[src/rtl/id_ex_stage.sv]
// ID/EX pipeline register for the 5-stage MIPS datapath with load-use hazard
// detection, branch-flush squash and a saturating bubble counter.
module id_ex_stage #(
  parameter int unsigned DATA_W = 32,
  parameter int unsigned REG_W  = 5,
  parameter int unsigned CNT_W  = 16
) (
  input  logic              clk,
  input  logic              rst,
  input  logic [1:0]        ctlwb_in,
  input  logic [2:0]        ctlm_in,
  input  logic [3:0]        ctlex_in,
  input  logic [DATA_W-1:0] npc_in,
  input  logic [DATA_W-1:0] readdat1_in,
  input  logic [DATA_W-1:0] readdat2_in,
  input  logic [DATA_W-1:0] signext_in,
  input  logic [REG_W-1:0]  rs_in,
  input  logic [REG_W-1:0]  rt_in,
  input  logic [REG_W-1:0]  rd_in,
  input  logic              flush,
  output logic [1:0]        wb_ctlout,
  output logic [2:0]        m_ctlout,
  output logic [3:0]        ex_ctlout,
  output logic [DATA_W-1:0] npc_out,
  output logic [DATA_W-1:0] readdat1_out,
  output logic [DATA_W-1:0] readdat2_out,
  output logic [DATA_W-1:0] signext_out,
  output logic [REG_W-1:0]  rt_out,
  output logic [REG_W-1:0]  rd_out,
  output logic              valid_out,
  output logic              stall,
  output logic [CNT_W-1:0]  bubble_cnt
);

  logic [1:0]        wb_ctl_q,   wb_ctl_d;
  logic [2:0]        m_ctl_q,    m_ctl_d;
  logic [3:0]        ex_ctl_q,   ex_ctl_d;
  logic [DATA_W-1:0] npc_q,      npc_d;
  logic [DATA_W-1:0] readdat1_q, readdat1_d;
  logic [DATA_W-1:0] readdat2_q, readdat2_d;
  logic [DATA_W-1:0] signext_q,  signext_d;
  logic [REG_W-1:0]  rt_q,       rt_d;
  logic [REG_W-1:0]  rd_q,       rd_d;
  logic              valid_q,    valid_d;
  logic [CNT_W-1:0]  bubble_cnt_q, bubble_cnt_d;

  logic hazard;
  logic load_bubble;

  // Load in EX whose destination (never $0) is a source of the ID instruction.
  always_comb begin
    hazard = m_ctl_q[1] & valid_q & (rt_q != '0) &
             ((rt_q == rs_in) | (rt_q == rt_in));
  end

  always_comb begin
    stall       = hazard & ~flush;
    load_bubble = flush | hazard;
  end

  always_comb begin
    npc_d        = npc_in;
    readdat1_d   = readdat1_in;
    readdat2_d   = readdat2_in;
    signext_d    = signext_in;
    rt_d         = rt_in;
    rd_d         = rd_in;
    wb_ctl_d     = ctlwb_in;
    m_ctl_d      = ctlm_in;
    ex_ctl_d     = ctlex_in;
    valid_d      = 1'b1;
    bubble_cnt_d = bubble_cnt_q;
    if (load_bubble) begin
      wb_ctl_d = '0;
      m_ctl_d  = '0;
      ex_ctl_d = '0;
      valid_d  = 1'b0;
      if (bubble_cnt_q != '1) begin
        bubble_cnt_d = bubble_cnt_q + CNT_W'(1);
      end
    end
  end

  always_ff @(posedge clk) begin
    if (rst) begin
      wb_ctl_q     <= '0;
      m_ctl_q      <= '0;
      ex_ctl_q     <= '0;
      npc_q        <= '0;
      readdat1_q   <= '0;
      readdat2_q   <= '0;
      signext_q    <= '0;
      rt_q         <= '0;
      rd_q         <= '0;
      valid_q      <= 1'b0;
      bubble_cnt_q <= '0;
    end else begin
      wb_ctl_q     <= wb_ctl_d;
      m_ctl_q      <= m_ctl_d;
      ex_ctl_q     <= ex_ctl_d;
      npc_q        <= npc_d;
      readdat1_q   <= readdat1_d;
      readdat2_q   <= readdat2_d;
      signext_q    <= signext_d;
      rt_q         <= rt_d;
      rd_q         <= rd_d;
      valid_q      <= valid_d;
      bubble_cnt_q <= bubble_cnt_d;
    end
  end

  always_comb begin
    wb_ctlout    = wb_ctl_q;
    m_ctlout     = m_ctl_q;
    ex_ctlout    = ex_ctl_q;
    npc_out      = npc_q;
    readdat1_out = readdat1_q;
    readdat2_out = readdat2_q;
    signext_out  = signext_q;
    rt_out       = rt_q;
    rd_out       = rd_q;
    valid_out    = valid_q;
    bubble_cnt   = bubble_cnt_q;
  end

endmodule

[config.mk]
export PLATFORM = ihp-sg13g2
export DESIGN_NAME = id_ex_stage
export DESIGN_NICKNAME = d
export VERILOG_FILES = /design/src/rtl/id_ex_stage.sv
export SDC_FILE = /design/constraint.sdc
export NUM_CORES = 1
export LEC_CHECK = 0
export BUFFER_PORTS_ARGS = -buffer_cell sg13g2_buf_2
export CAP_MARGIN = 25
export CORE_MARGIN = 22
export CORE_UTILIZATION = 46
export CTS_BUF_LIST = sg13g2_buf_16
export CTS_CLUSTER_SIZE = 8
export DETAILED_ROUTE_END_ITERATION = 8
export GPL_ROUTABILITY_DRIVEN = 0
export PLACE_DENSITY = 0.81
export SETUP_SLACK_MARGIN = 0.1
export SLEW_MARGIN = 20
export SYNTH_ARGS = -nofsm -noshare
export SYNTH_HDL_FRONTEND = slang
export SYNTH_SLANG_ARGS = --single-unit
[constraint.sdc]
create_clock -name clk -period 1.4 [get_ports clk]
set_input_delay 0.28 -clock clk [delete_from_list [all_inputs] [get_ports clk]]
set_output_delay 0.28 -clock clk [all_outputs]
set_load 0.005 [all_outputs]
==> results of run 1 <==
[routing by layer]
layer / GRT usage (%) / share of wire (%)
Metal2: 24.44 / 55
Metal3: 15.05 / 43
Metal4: 0 / 1.6
Metal5: 0 / 0.024
[stage by stage]
step                TNS [ns]  std cells  hold WS, ns  utilization (%)  setup WS [ns]
finish                     0       1011       0.1490            75.88        0.04596
global route         -0.1672       1011       0.1122            75.88       -0.03465
CTS                        0       1005       0.1188            75.24        0.03126
detailed placement  -0.01505        946       0.3811            65.02      -0.007164
global placement           0        946       0.3628            65.02        0.02583
floorplan                  0        601       0.3178                -         0.1167
[repair_timing]
action | 4_1_cts | 5_1_grt
gates resized for setup | 12 | 18
setup buffers | 6 | 6
pin swaps | 10 | 37
setup endpoints to repair | 21 | 27
[area by class of cell]
type / count / area (um^2)
clock inverters: 4 / 21.77
repair buffers: 378 / 3471
tie cells: 164 / 1190
flip-flops and latches: 164 / 8054
multi-input cells: 240 / 2433
inverters: 12 / 65.32
fillers: 891 / 5548
clock buffers: 49 / 2223
[synth_stat cells (3+ instances only)]
master / instances / area [um^2]
dfrbpq_1: 164 / 8034
nor2b_1: 141 / 1279
buf_1: 19 / 137.9
nand3_1: 13 / 117.9
and2_1: 12 / 108.9
inv_1: 12 / 65.32
a21o_1: 10 / 127.0
xor2_1: 10 / 145.2
nor2_1: 9 / 65.32
a21oi_1: 8 / 72.58
nand4_1: 6 / 65.32
nor3_1: 6 / 54.43
a21oi_2: 3 / 43.55
and3_1: 3 / 38.10
and4_1: 3 / 43.55
mux2_1: 3 / 54.43
nand2_1: 3 / 21.77
o21ai_1: 3 / 27.22
[kinds of logic after synthesis]
logic type / count (synthesis)
and+or+nand+nor: 200
DFF: 164
buffers and inverters: 33
AOI/OAI and AO/OA: 26
xor gates and xnor gates: 11
muxes: 3
other: 1
[path summary, 6_finish.rpt]
path              cells after the start           start  slack, ns               to
setup / recovery                      9   bubble_cnt[4]       0.05    bubble_cnt[2]
hold / removal                        2  readdat1_in[3]       0.15  readdat1_out[3]
setup reg to reg                      9   bubble_cnt[4]       0.05    bubble_cnt[2]
hold reg to reg                       2  bubble_cnt[14]       0.35   bubble_cnt[14]
[report_power, final]
part	internal, mW	total, mW	switching [mW]
registers	6.57	6.61	0.0414
clock network	5.07	6.87	1.80
logic	0.358	0.644	0.286
total	12.0	14.1	2.12
[state kept, by name (all words and copies together) (netlist names)]
register and flops:
npc_out 32, readdat1_out 32, readdat2_out 32, signext_out 32
bubble_cnt 16, rd_out 5, rt_out 5, ex_ctlout 4
m_ctlout 3, wb_ctlout 2, valid_out 1
==> out/metrics.csv, run 1 <==
stage;metric;value;unit
run_status;status;finished with violations;
run_status;violations;max-fanout violations;
clock_tree;path_clk_slew;0.02;ns
detailed_routing;drc;0;
sta;tightestPinTransition;0.1957;ns
critical_path;critPathMaxStageDelay;0.21;ns
yosys;ys_types;28;
global_route;grt_start_max_net_pins;17;
power;p_per_area;808.9;nW/um^2
yosys;synthCells;438;
clock_tree;cts_hold_buf;0;
yosys;avgSynthCellArea;24.35;um^2
detailed_routing;wl_metal2;15.84;mm
detailed_routing;dr.pass1.iters;4;
floorplanning;design.core.area;23010;um^2
placement;io_buffers;319;
sta;drv_fanout;1;
critical_path;path_cells;nand4_1 -> buf_2 -> nor4_2 -> or2_1 -> o21ai_1 -> buf_4 -> buf_8 -> a21o_1 -> a21oi_1;
placement;dpl_cell_area;14960;um^2
critical_path;cp_data_required_time;1.55;ns
floorplanning;die-area;38520;um^2
sta;finalHoldViolations;0;
floorplanning;taps;0;
finish;final_layout_size_suffix_gt1_share;40.65;%
finish;final_area;17460;um^2
critical_path;cp_top_family;simple AND/OR/NAND/NOR gates;
detailed_routing;drt_iter0_drc;155;
clock_tree;clock_path_buffers;3;
sta;rsz0062_at_grt;true;
detailed_routing;dr_total_vias;4613;
clock_tree;cts_buffers;49;
yosys;yosysWarnings;1;
clock_tree;cts_root_buf;buf_16;
floorplanning;die_y;196.3;um
critical_path;worst_ep_arrival_time;1.50;ns
sta;finalCritPeriodShare;96.72;%
yosys;synth_compound_area_share;2.773;%
floorplanning;io_pins;320;
sta;slew_viol_final;0;
yosys;synth_seq_cells;164;
sta;worst_clock_skew;0.003094;ns
global_route;grt_pass1_vias;4844;
detailed_routing;wl_metal3;12.28;mm
floorplanning;fp.dieW;196.3;um
floorplanning;rows;40;
detailed_routing;wl_per_cell;28.27;um
worst_hold_path;hold_class;primary input to register;
yosys;synth_seq_area_share;75.33;%
detailed_routing;final_antenna_net_count;0;
detailed_routing;totalWireLength;28.59;mm
detailed_routing;avgViaCountPerCell;4.563;
sta;fmax;0.7385;GHz
global_route;grt_remaining_overflow;0;
yosys;synthSimpleGateAreaFrac;17.35;%
critical_path;startpoint_type;register;
sta;fin_crit;1.354;ns
power;finalPower;14.12;mW
yosys;synth-xor-area-share;1.497;%
clock_tree;clock_sinks;164;
critical_path;path_buf_inv;3;
finish;final_cell_mix;326 x buf_2, 164 x tiehi, 153 x dfrbpq_1;
critical_path;crit_slowest_cell;dfrbpq_2;
yosys;synth_comb_area_leader;simple AND/OR/NAND/NOR gates;
yosys;synth_flop_cell;dfrbpq_1;
yosys;netlist_area;10670;um^2
power;leakagePower;517.8;nW
clock_tree;clk_latency;0.28;ns
finish;area_delta_synth_final;63.70;%
critical_path;cp-end-kind;register;
global_route;grt_antenna_before_repair;0;
sta;finalSetupViolCount;0;
floorplanning;start_util;46.36;%
clock_tree;cts_tree;built;
power;ir_worst_vdd;22.33;mV
yosys;muxShareOfSynthArea;0.5104;%
global_route;grt_pass1_wl;39.96;mm
finish;final_nets;1164;
placement;hpwl;21.88;mm
clock_tree;htreeDepth;5;
job;max_cap_violations;0;
sta;max-slew-margin-rel;92.19;%
finish;diodes;0;
critical_path;crit_type;register to register;
global_route;gr-usage-all-layers;9.604;%
finish;final_common_cell;buf_2;
detailed_routing;route.metal4.wl;455;um
critical_path;crit_fanout;7;
Power figures use the tool's default switching activity.
==> run 2, diff against run 1 <==
--- a/config.mk
+++ b/config.mk
@@ -13,7 +13,7 @@
 export CTS_CLUSTER_SIZE = 8
 export DETAILED_ROUTE_END_ITERATION = 8
 export GPL_ROUTABILITY_DRIVEN = 0
-export PLACE_DENSITY = 0.81
+export PLACE_DENSITY_LB_ADDON = 0.1
 export SETUP_SLACK_MARGIN = 0.1
 export SLEW_MARGIN = 20
 export SYNTH_ARGS = -nofsm -noshare
==> out/metrics.csv, run 2 (synthesis results as in run 1) <==
stage;metric;value;unit;change
detailed_routing;dr_total_vias;4616;;+0.065%
power;p_clk_share;48.6;%;about the same
critical_path;crit_slowest_cell;dfrbpq_2;;
sta;max-slew-margin-rel;92.76;%;+0.57 points
power;pwr-share-seq;46.9;%;about the same
floorplanning;design.core.area;23010;um^2;unchanged
clock_tree;clock_sinks;164;;unchanged
detailed_routing;wl_per_cell;27.44;um;-2.9%
run_status;violations;max-fanout violations;;
finish;diodes;0;;unchanged
power;ir_worst_vdd;7.921;mV;-65%
detailed_routing;drc;0;;unchanged
clock_tree;cts_tree;built;;
detailed_routing;dr.pass1.iters;4;;unchanged
global_route;grt_start_max_net_pins;17;;unchanged
detailed_routing;final_antenna_net_count;0;;unchanged
clock_tree;htreeDepth;5;;unchanged
worst_hold_path;hold_path_startpoint;readdat2_in[10];;
critical_path;crit_type;register to output port;;
sta;finalCritPeriodShare;96.55;%;-0.16 points
clock_tree;cts_buffers;49;;unchanged
sta;fmax;0.7398;GHz;+0.17%
critical_path;crit_fanout;4;;-3
floorplanning;io_pins;320;;unchanged
finish;final_common_cell;buf_2;;
detailed_routing;totalWireLength;27.96;mm;-2.2%
global_route;gr-usage-all-layers;9.393;%;-0.21 points
placement;io_buffers;319;;unchanged
critical_path;critPathMaxStageDelay;0.20;ns;about the same
critical_path;crit_cells;5;;-4
placement;dp_slack;-0.007150;ns;+0.00001388 ns
global_route;grt_remaining_overflow;0;;unchanged
critical_path;timing.rr.end;bubble_cnt[2];;
sta;fin_ws;0.04824;ns;+0.002280 ns
power;intPower;12.00;mW;about the same
critical_path;worst_ep_arrival_time;1.07;ns;-0.43 ns
critical_path;path_cells;xor2_1 -> nor3_1 -> a22oi_1 -> nor3_1 -> buf_2;;
finish;nFillCells;911;;+2.2%
run_status;status;finished with violations;;
floorplanning;start_util;46.36;%;unchanged
finish;final_cell_mix;324 x buf_2, 164 x tiehi, 155 x dfrbpq_1;;
critical_path;cp-end-kind;output port;;
clock_tree;cts_root_buf;buf_16;;
sta;tightestPinTransition;0.1816;ns;-0.01417 ns
sta;worst_clock_skew;0.003476;ns;+0.0003811 ns
power;leakagePower;512.3;nW;-1.1%
critical_path;worst-r2r-cell-count;9;;unchanged
placement;hpwl;22.56;mm;+3.1%
finish;final_nets;1172;;+0.69%
clock_tree;clk_latency;0.28;ns;about the same
power;p_per_area;807.3;nW/um^2;-0.19%
sta;finalHoldViolations;0;;unchanged
power;p_sw;2.108;mW;-0.75%
critical_path;path_common_cell;nor3_1;;
sta;slew_viol_final;0;;unchanged
clock_tree;path_clk_slew;0.02;ns;about the same
floorplanning;rows;40;;unchanged
job;max_cap_violations;0;;unchanged
detailed_routing;avgViaCountPerCell;4.530;;-0.72%
global_route;grt_pass1_wl;39.01;mm;-2.4%
global_route;grt_pass1_vias;4766;;-1.6%
floorplanning;fp.dieW;196.3;um;unchanged
floorplanning;die_y;196.3;um;unchanged
global_route;grt_antenna_before_repair;0;;unchanged
sta;fin_crit;1.352;ns;-0.002280 ns
critical_path;reg2reg_from;rt_out[2];;
critical_path;startpoint_type;register;;
critical_path;rrSetupSlack;0.07;ns;+0.02 ns
power;power_frac_comb;4.5;%;about the same
sta;drv_fanout;1;;unchanged
finish;final_layout_size_suffix_gt1_share;39.45;%;-1.2 points
worst_hold_path;hold_depth;2;;unchanged
finish;multiInputGateArea;2410;um^2;-0.97%
critical_path;cp_data_required_time;1.12;ns;-0.43 ns
worst_hold_path;hold_end;readdat2_out[10];;
worst_hold_path;hold_class;primary input to register;;
detailed_routing;drt_iter0_drc;206;;+33%
finish;regArea;8050;um^2;about the same
finish;area_delta_synth_final;63.81;%;about the same
power;sw_frac_of_total;14.94;%;-0.094 points
sta;rsz0062_at_grt;true;;
critical_path;cp_top_family;simple AND/OR/NAND/NOR gates;;
floorplanning;die-area;38520;um^2;unchanged
sta;finalSetupViolCount;0;;unchanged
critical_path;path_buf_inv;1;;-2
sta;finalSetupTns;0;ns;unchanged
clock_tree;clock_path_buffers;3;;unchanged
floorplanning;taps;0;;unchanged
run 2: changes by cell type in the layout (fill, tap and decap cells not counted):
cell      before  now
buf_1         42   54
nor3_1         0    4
nor3_2         6    2
buf_2        326  324
buf_4          3    1
dfrbpq_1     153  155
dfrbpq_2      11    9
a21oi_1        6    5
a21oi_2        5    6
run 2: layer usage:
metal | up-vias | wire length (um) | GRT usage (%) | share of wire (%)
Metal3 | 56 | 10990 | 13.25 | 39
Metal4 | 0 | 365 | 0.2773 | 1.3
Metal5 | - | 0 | 0 | 0
Metal1 | 2533 | - | - | -
Metal2 | 2027 | 16610 | 25.52 | 59
run 2: how the worst max path moves through the flow:
| stage | from | end |
|---|---|---|
| after floorplan | bubble_cnt[1] | bubble_cnt[7] |
| after global placement | rt_in[3] | bubble_cnt[2] |
| after CTS | rt_out[2] | stall |
| after detailed placement | rt_in[3] | bubble_cnt[2] |
| final | rt_out[2] | stall |
| after global routing | rt_out[4] | bubble_cnt[2] |
run 2: through the flow:
stage | std cells | power (mW) | utilization, % | hold slack [ns] | area [um^2]
finish | 1019 | 14.10 | 75.94 | 0.1473 | 17470
global route | 1019 | 14.44 | 75.94 | 0.1190 | 17470
CTS | 1014 | 14.16 | 75.50 | 0.1052 | 17370
detailed placement | 954 | 7.251 | 65.21 | 0.4022 | 15000
global placement | 954 | 7.236 | 65.21 | 0.3823 | 15000
floorplan | 601 | 6.865 | - | 0.3178 | 11850
run 2: final cells by class:
cell class / instances / share of cell area (%)
tie: 164 / 6.813
sequential: 164 / 46.08
multi-input combinational: 240 / 13.79
clock inverter: 4 / 0.1246
inverter: 12 / 0.3739
clock buffer: 49 / 12.72
timing repair buffer: 386 / 20.10
run 2: worst register-to-register path, stage by stage (launching register included):
cell      delay (ns)
dfrbpq_2        0.20
xor2_1          0.11
nor3_1          0.12
a22oi_1         0.13
buf_1           0.11
o21ai_1         0.10
buf_4           0.15
buf_8           0.09
nand3_1         0.11
a21oi_2         0.10
run 2: power groups by stage:
stage               clock [mW]  sequential, mW  combinational [mW]
global placement             0            6.64               0.595
CTS                       6.93            6.61               0.626
floorplan                    0            6.65               0.217
global route              7.13            6.62               0.693
finish                    6.86            6.61               0.637
detailed placement           0            6.64               0.608
run 2: repair_timing:
action                     CTS  global route
pin swaps                   11            20
resized for setup           16            10
setup endpoints to repair   19            25
setup buffers                7             5
hold buffers                 0             0
==> run 3, diff against run 2 <==
--- a/config.mk
+++ b/config.mk
@@ -8,7 +8,7 @@
 export BUFFER_PORTS_ARGS = -buffer_cell sg13g2_buf_2
 export CAP_MARGIN = 25
 export CORE_MARGIN = 22
-export CORE_UTILIZATION = 46
+export CORE_UTILIZATION = 50
 export CTS_BUF_LIST = sg13g2_buf_16
 export CTS_CLUSTER_SIZE = 8
 export DETAILED_ROUTE_END_ITERATION = 8
==> constraint.sdc (replaced) <==
create_clock -name clk -period 1.7 [get_ports clk]
set_input_delay 0.34 -clock clk [delete_from_list [all_inputs] [get_ports clk]]
set_output_delay 0.34 -clock clk [all_outputs]
set_load 0.005 [all_outputs]
==> out/metrics.csv, run 3 (synthesis results as in run 1) <==
stage;metric;value;unit;change
placement;dpl_cell_area;14820;um^2;-1.2%
clock_tree;htreeDepth;5;;unchanged
run_status;status;finished with violations;;
sta;finalSetupTns;0;ns;unchanged
sta;fin_crit;1.525;ns;
critical_path;cp_data_required_time;1.36;ns;+0.24 ns
global_route;grt_antenna_before_repair;0;;unchanged
power;p_per_area;680.2;nW/um^2;-16%
sta;finalSetupViolCount;0;;unchanged
clock_tree;cts_tree;built;;
run_status;violations;max-fanout violations;;
floorplanning;rows;38;;-5.0%
sta;slew_viol_final;0;;unchanged
detailed_routing;totalWireLength;29.54;mm;+5.6%
finish;utilization;81.53;%;+5.6 points
placement;hpwl;22.54;mm;about the same
critical_path;reg2reg_from;bubble_cnt[2];;
floorplanning;die-area;36120;um^2;-6.2%
floorplanning;taps;0;;unchanged
finish;final_common_cell;buf_2;;
global_route;gr-usage-all-layers;10.71;%;+1.3 points
global_route;grt_busiest_layer;Metal2;;
critical_path;critPathLaunch;rt_out[4];;
job;max_cap_violations;0;;unchanged
floorplanning;io_pins;320;;unchanged
worst_hold_path;hold_path_startpoint;npc_in[0];;
critical_path;worst_ep_arrival_time;1.19;ns;+0.12 ns
clock_tree;clk_latency;0.28;ns;about the same
sta;worst_clock_skew;0.005198;ns;+0.001723 ns
power;finalPower;11.62;mW;-18%
finish;diodes;0;;unchanged
finish;final_nets;1144;;-2.4%
power;leakagePower;407.2;nW;-21%
finish;final_area;17090;um^2;-2.2%
placement;io_buffers;319;;unchanged
clock_tree;cts_hold_buf;0;;unchanged
clock_tree;clock_path_buffers;3;;unchanged
clock_tree;cts_root_buf;buf_16;;
floorplanning;start_util;50.88;%;+4.5 points
detailed_routing;drt_iter0_drc;266;;+29%
power;ir_worst_vdd;9.737;mV;+23%
clock_tree;clock_sinks;164;;unchanged
floorplanning;die_y;190.1;um;-3.2%
global_route;grt_pass1_wl;41.25;mm;+5.7%
clock_tree;cts_buffers;49;;unchanged
global_route;grt_remaining_overflow;0;;unchanged
critical_path;cp-end-kind;output port;;
detailed_routing;avgViaCountPerCell;4.679;;+3.3%
sta;fmax;0.6557;GHz;
global_route;grt_pass1_vias;4803;;+0.78%
global_route;metal2_usage;29.73;%;+4.2 points
sta;tightestPinTransition;0.2802;ns;+0.09864 ns
critical_path;crit_type;register to output port;;
finish;area_delta_synth_final;60.22;%;
sta;rsz0062_at_grt;false;;
detailed_routing;final_antenna_net_count;0;;unchanged
finish;regArea;8034;um^2;-0.20%
global_route;grt_start_max_net_pins;17;;unchanged
critical_path;crit_fanout;4;;unchanged
finish;multiInputGateArea;2371;um^2;-1.6%
sta;max-slew-margin-rel;88.82;%;-3.9 points
global_route;grtUsagemetal3;14.56;%;+1.3 points
detailed_routing;drc;0;;unchanged
sta;finalCritPeriodShare;89.71;%;
finish;nFillCells;741;;-19%
global_route;grt_use_metal4;0.3986;%;+0.12 points
floorplanning;fp.dieW;190.1;um;-3.2%
finish;final_layout_size_suffix_gt1_share;37.94;%;-1.5 points
detailed_routing;wl_per_cell;29.81;um;+8.6%
critical_path;startpoint_type;register;;
detailed_routing;dr_total_vias;4637;;+0.45%
detailed_routing;dr.pass1.iters;4;;unchanged
floorplanning;design.core.area;20960;um^2;-8.9%
sta;finalHoldViolations;0;;unchanged
sta;drv_fanout;1;;unchanged
clock_tree;path_clk_slew;0.02;ns;about the same
finish;final_cell_mix;322 x buf_2, 164 x dfrbpq_1, 164 x tiehi;;
worst_hold_path;hold_class;primary input to register;;
==> run 3: cell count changes in the layout (fill, tap and decap cells not counted), moves of 2 or more <==
cell | before | now
buf_1 | 54 | 36
dfrbpq_1 | 155 | 164
dfrbpq_2 | 9 | 0
buf_8 | 7 | 0
a21oi_1 | 5 | 8
a21oi_2 | 6 | 3
buf_2 | 324 | 322
nor3_1 | 4 | 6
nor3_2 | 2 | 0
==> run 3: worst max-delay path: stages (launching register included) <==
cell and delay [ns]:
dfrbpq_1 0.22, xor2_1 0.12, nor3_1 0.11, a22oi_1 0.17, nor3_1 0.16, buf_2 0.13
==> run 3: power breakdown <==
part | internal (mW) | switching [mW]
logic | 0.274 | 0.230
clock network | 4.18 | 1.50
registers | 5.40 | 0.0391
total | 9.86 | 1.77
==> run 3: metrics by stage <==
step | hold WS, ns | worst slack, ns | std cells
global route | 0.1591 | 0.1008 | 991
floorplan | 0.3178 | 0.3964 | 601
global placement | 0.3583 | 0.1359 | 936
CTS | 0.1771 | 0.1586 | 989
finish | 0.2069 | 0.1749 | 991
detailed placement | 0.3625 | 0.1331 | 936
==> run 3: worst paths after layout <==
path	endpoint	slack, ns	cells after the start
max	stall	0.17	5
min reg2reg	bubble_cnt[13]	0.37	2
min	npc_out[0]	0.21	2
max reg2reg	bubble_cnt[12]	0.23	6
==> run 3: cell type report <==
class	count	share of cell area, %
Tie cell	164	6.965
Clock inverter	4	0.1274
Sequential cell	164	47.02
Clock buffer	49	13.01
Timing Repair Buffer	358	18.62
Inverter	12	0.3822
Multi-Input combinational cell	240	13.88
==> run 3: what timing repair did <==
action | CTS | global route
setup buffers | 0 | 2
gates resized for setup | 0 | 1
endpoints found under the setup margin | 0 | 5
==> run 3: layer usage <==
metal / vias to the layer above / share of wire (%) / wire length, um
Metal4: 2 / 2.6 / 754
Metal1: 2485 / - / -
Metal3: 112 / 38 / 11250
Metal2: 2038 / 59 / 17530
Metal5: - / 0.020 / 6
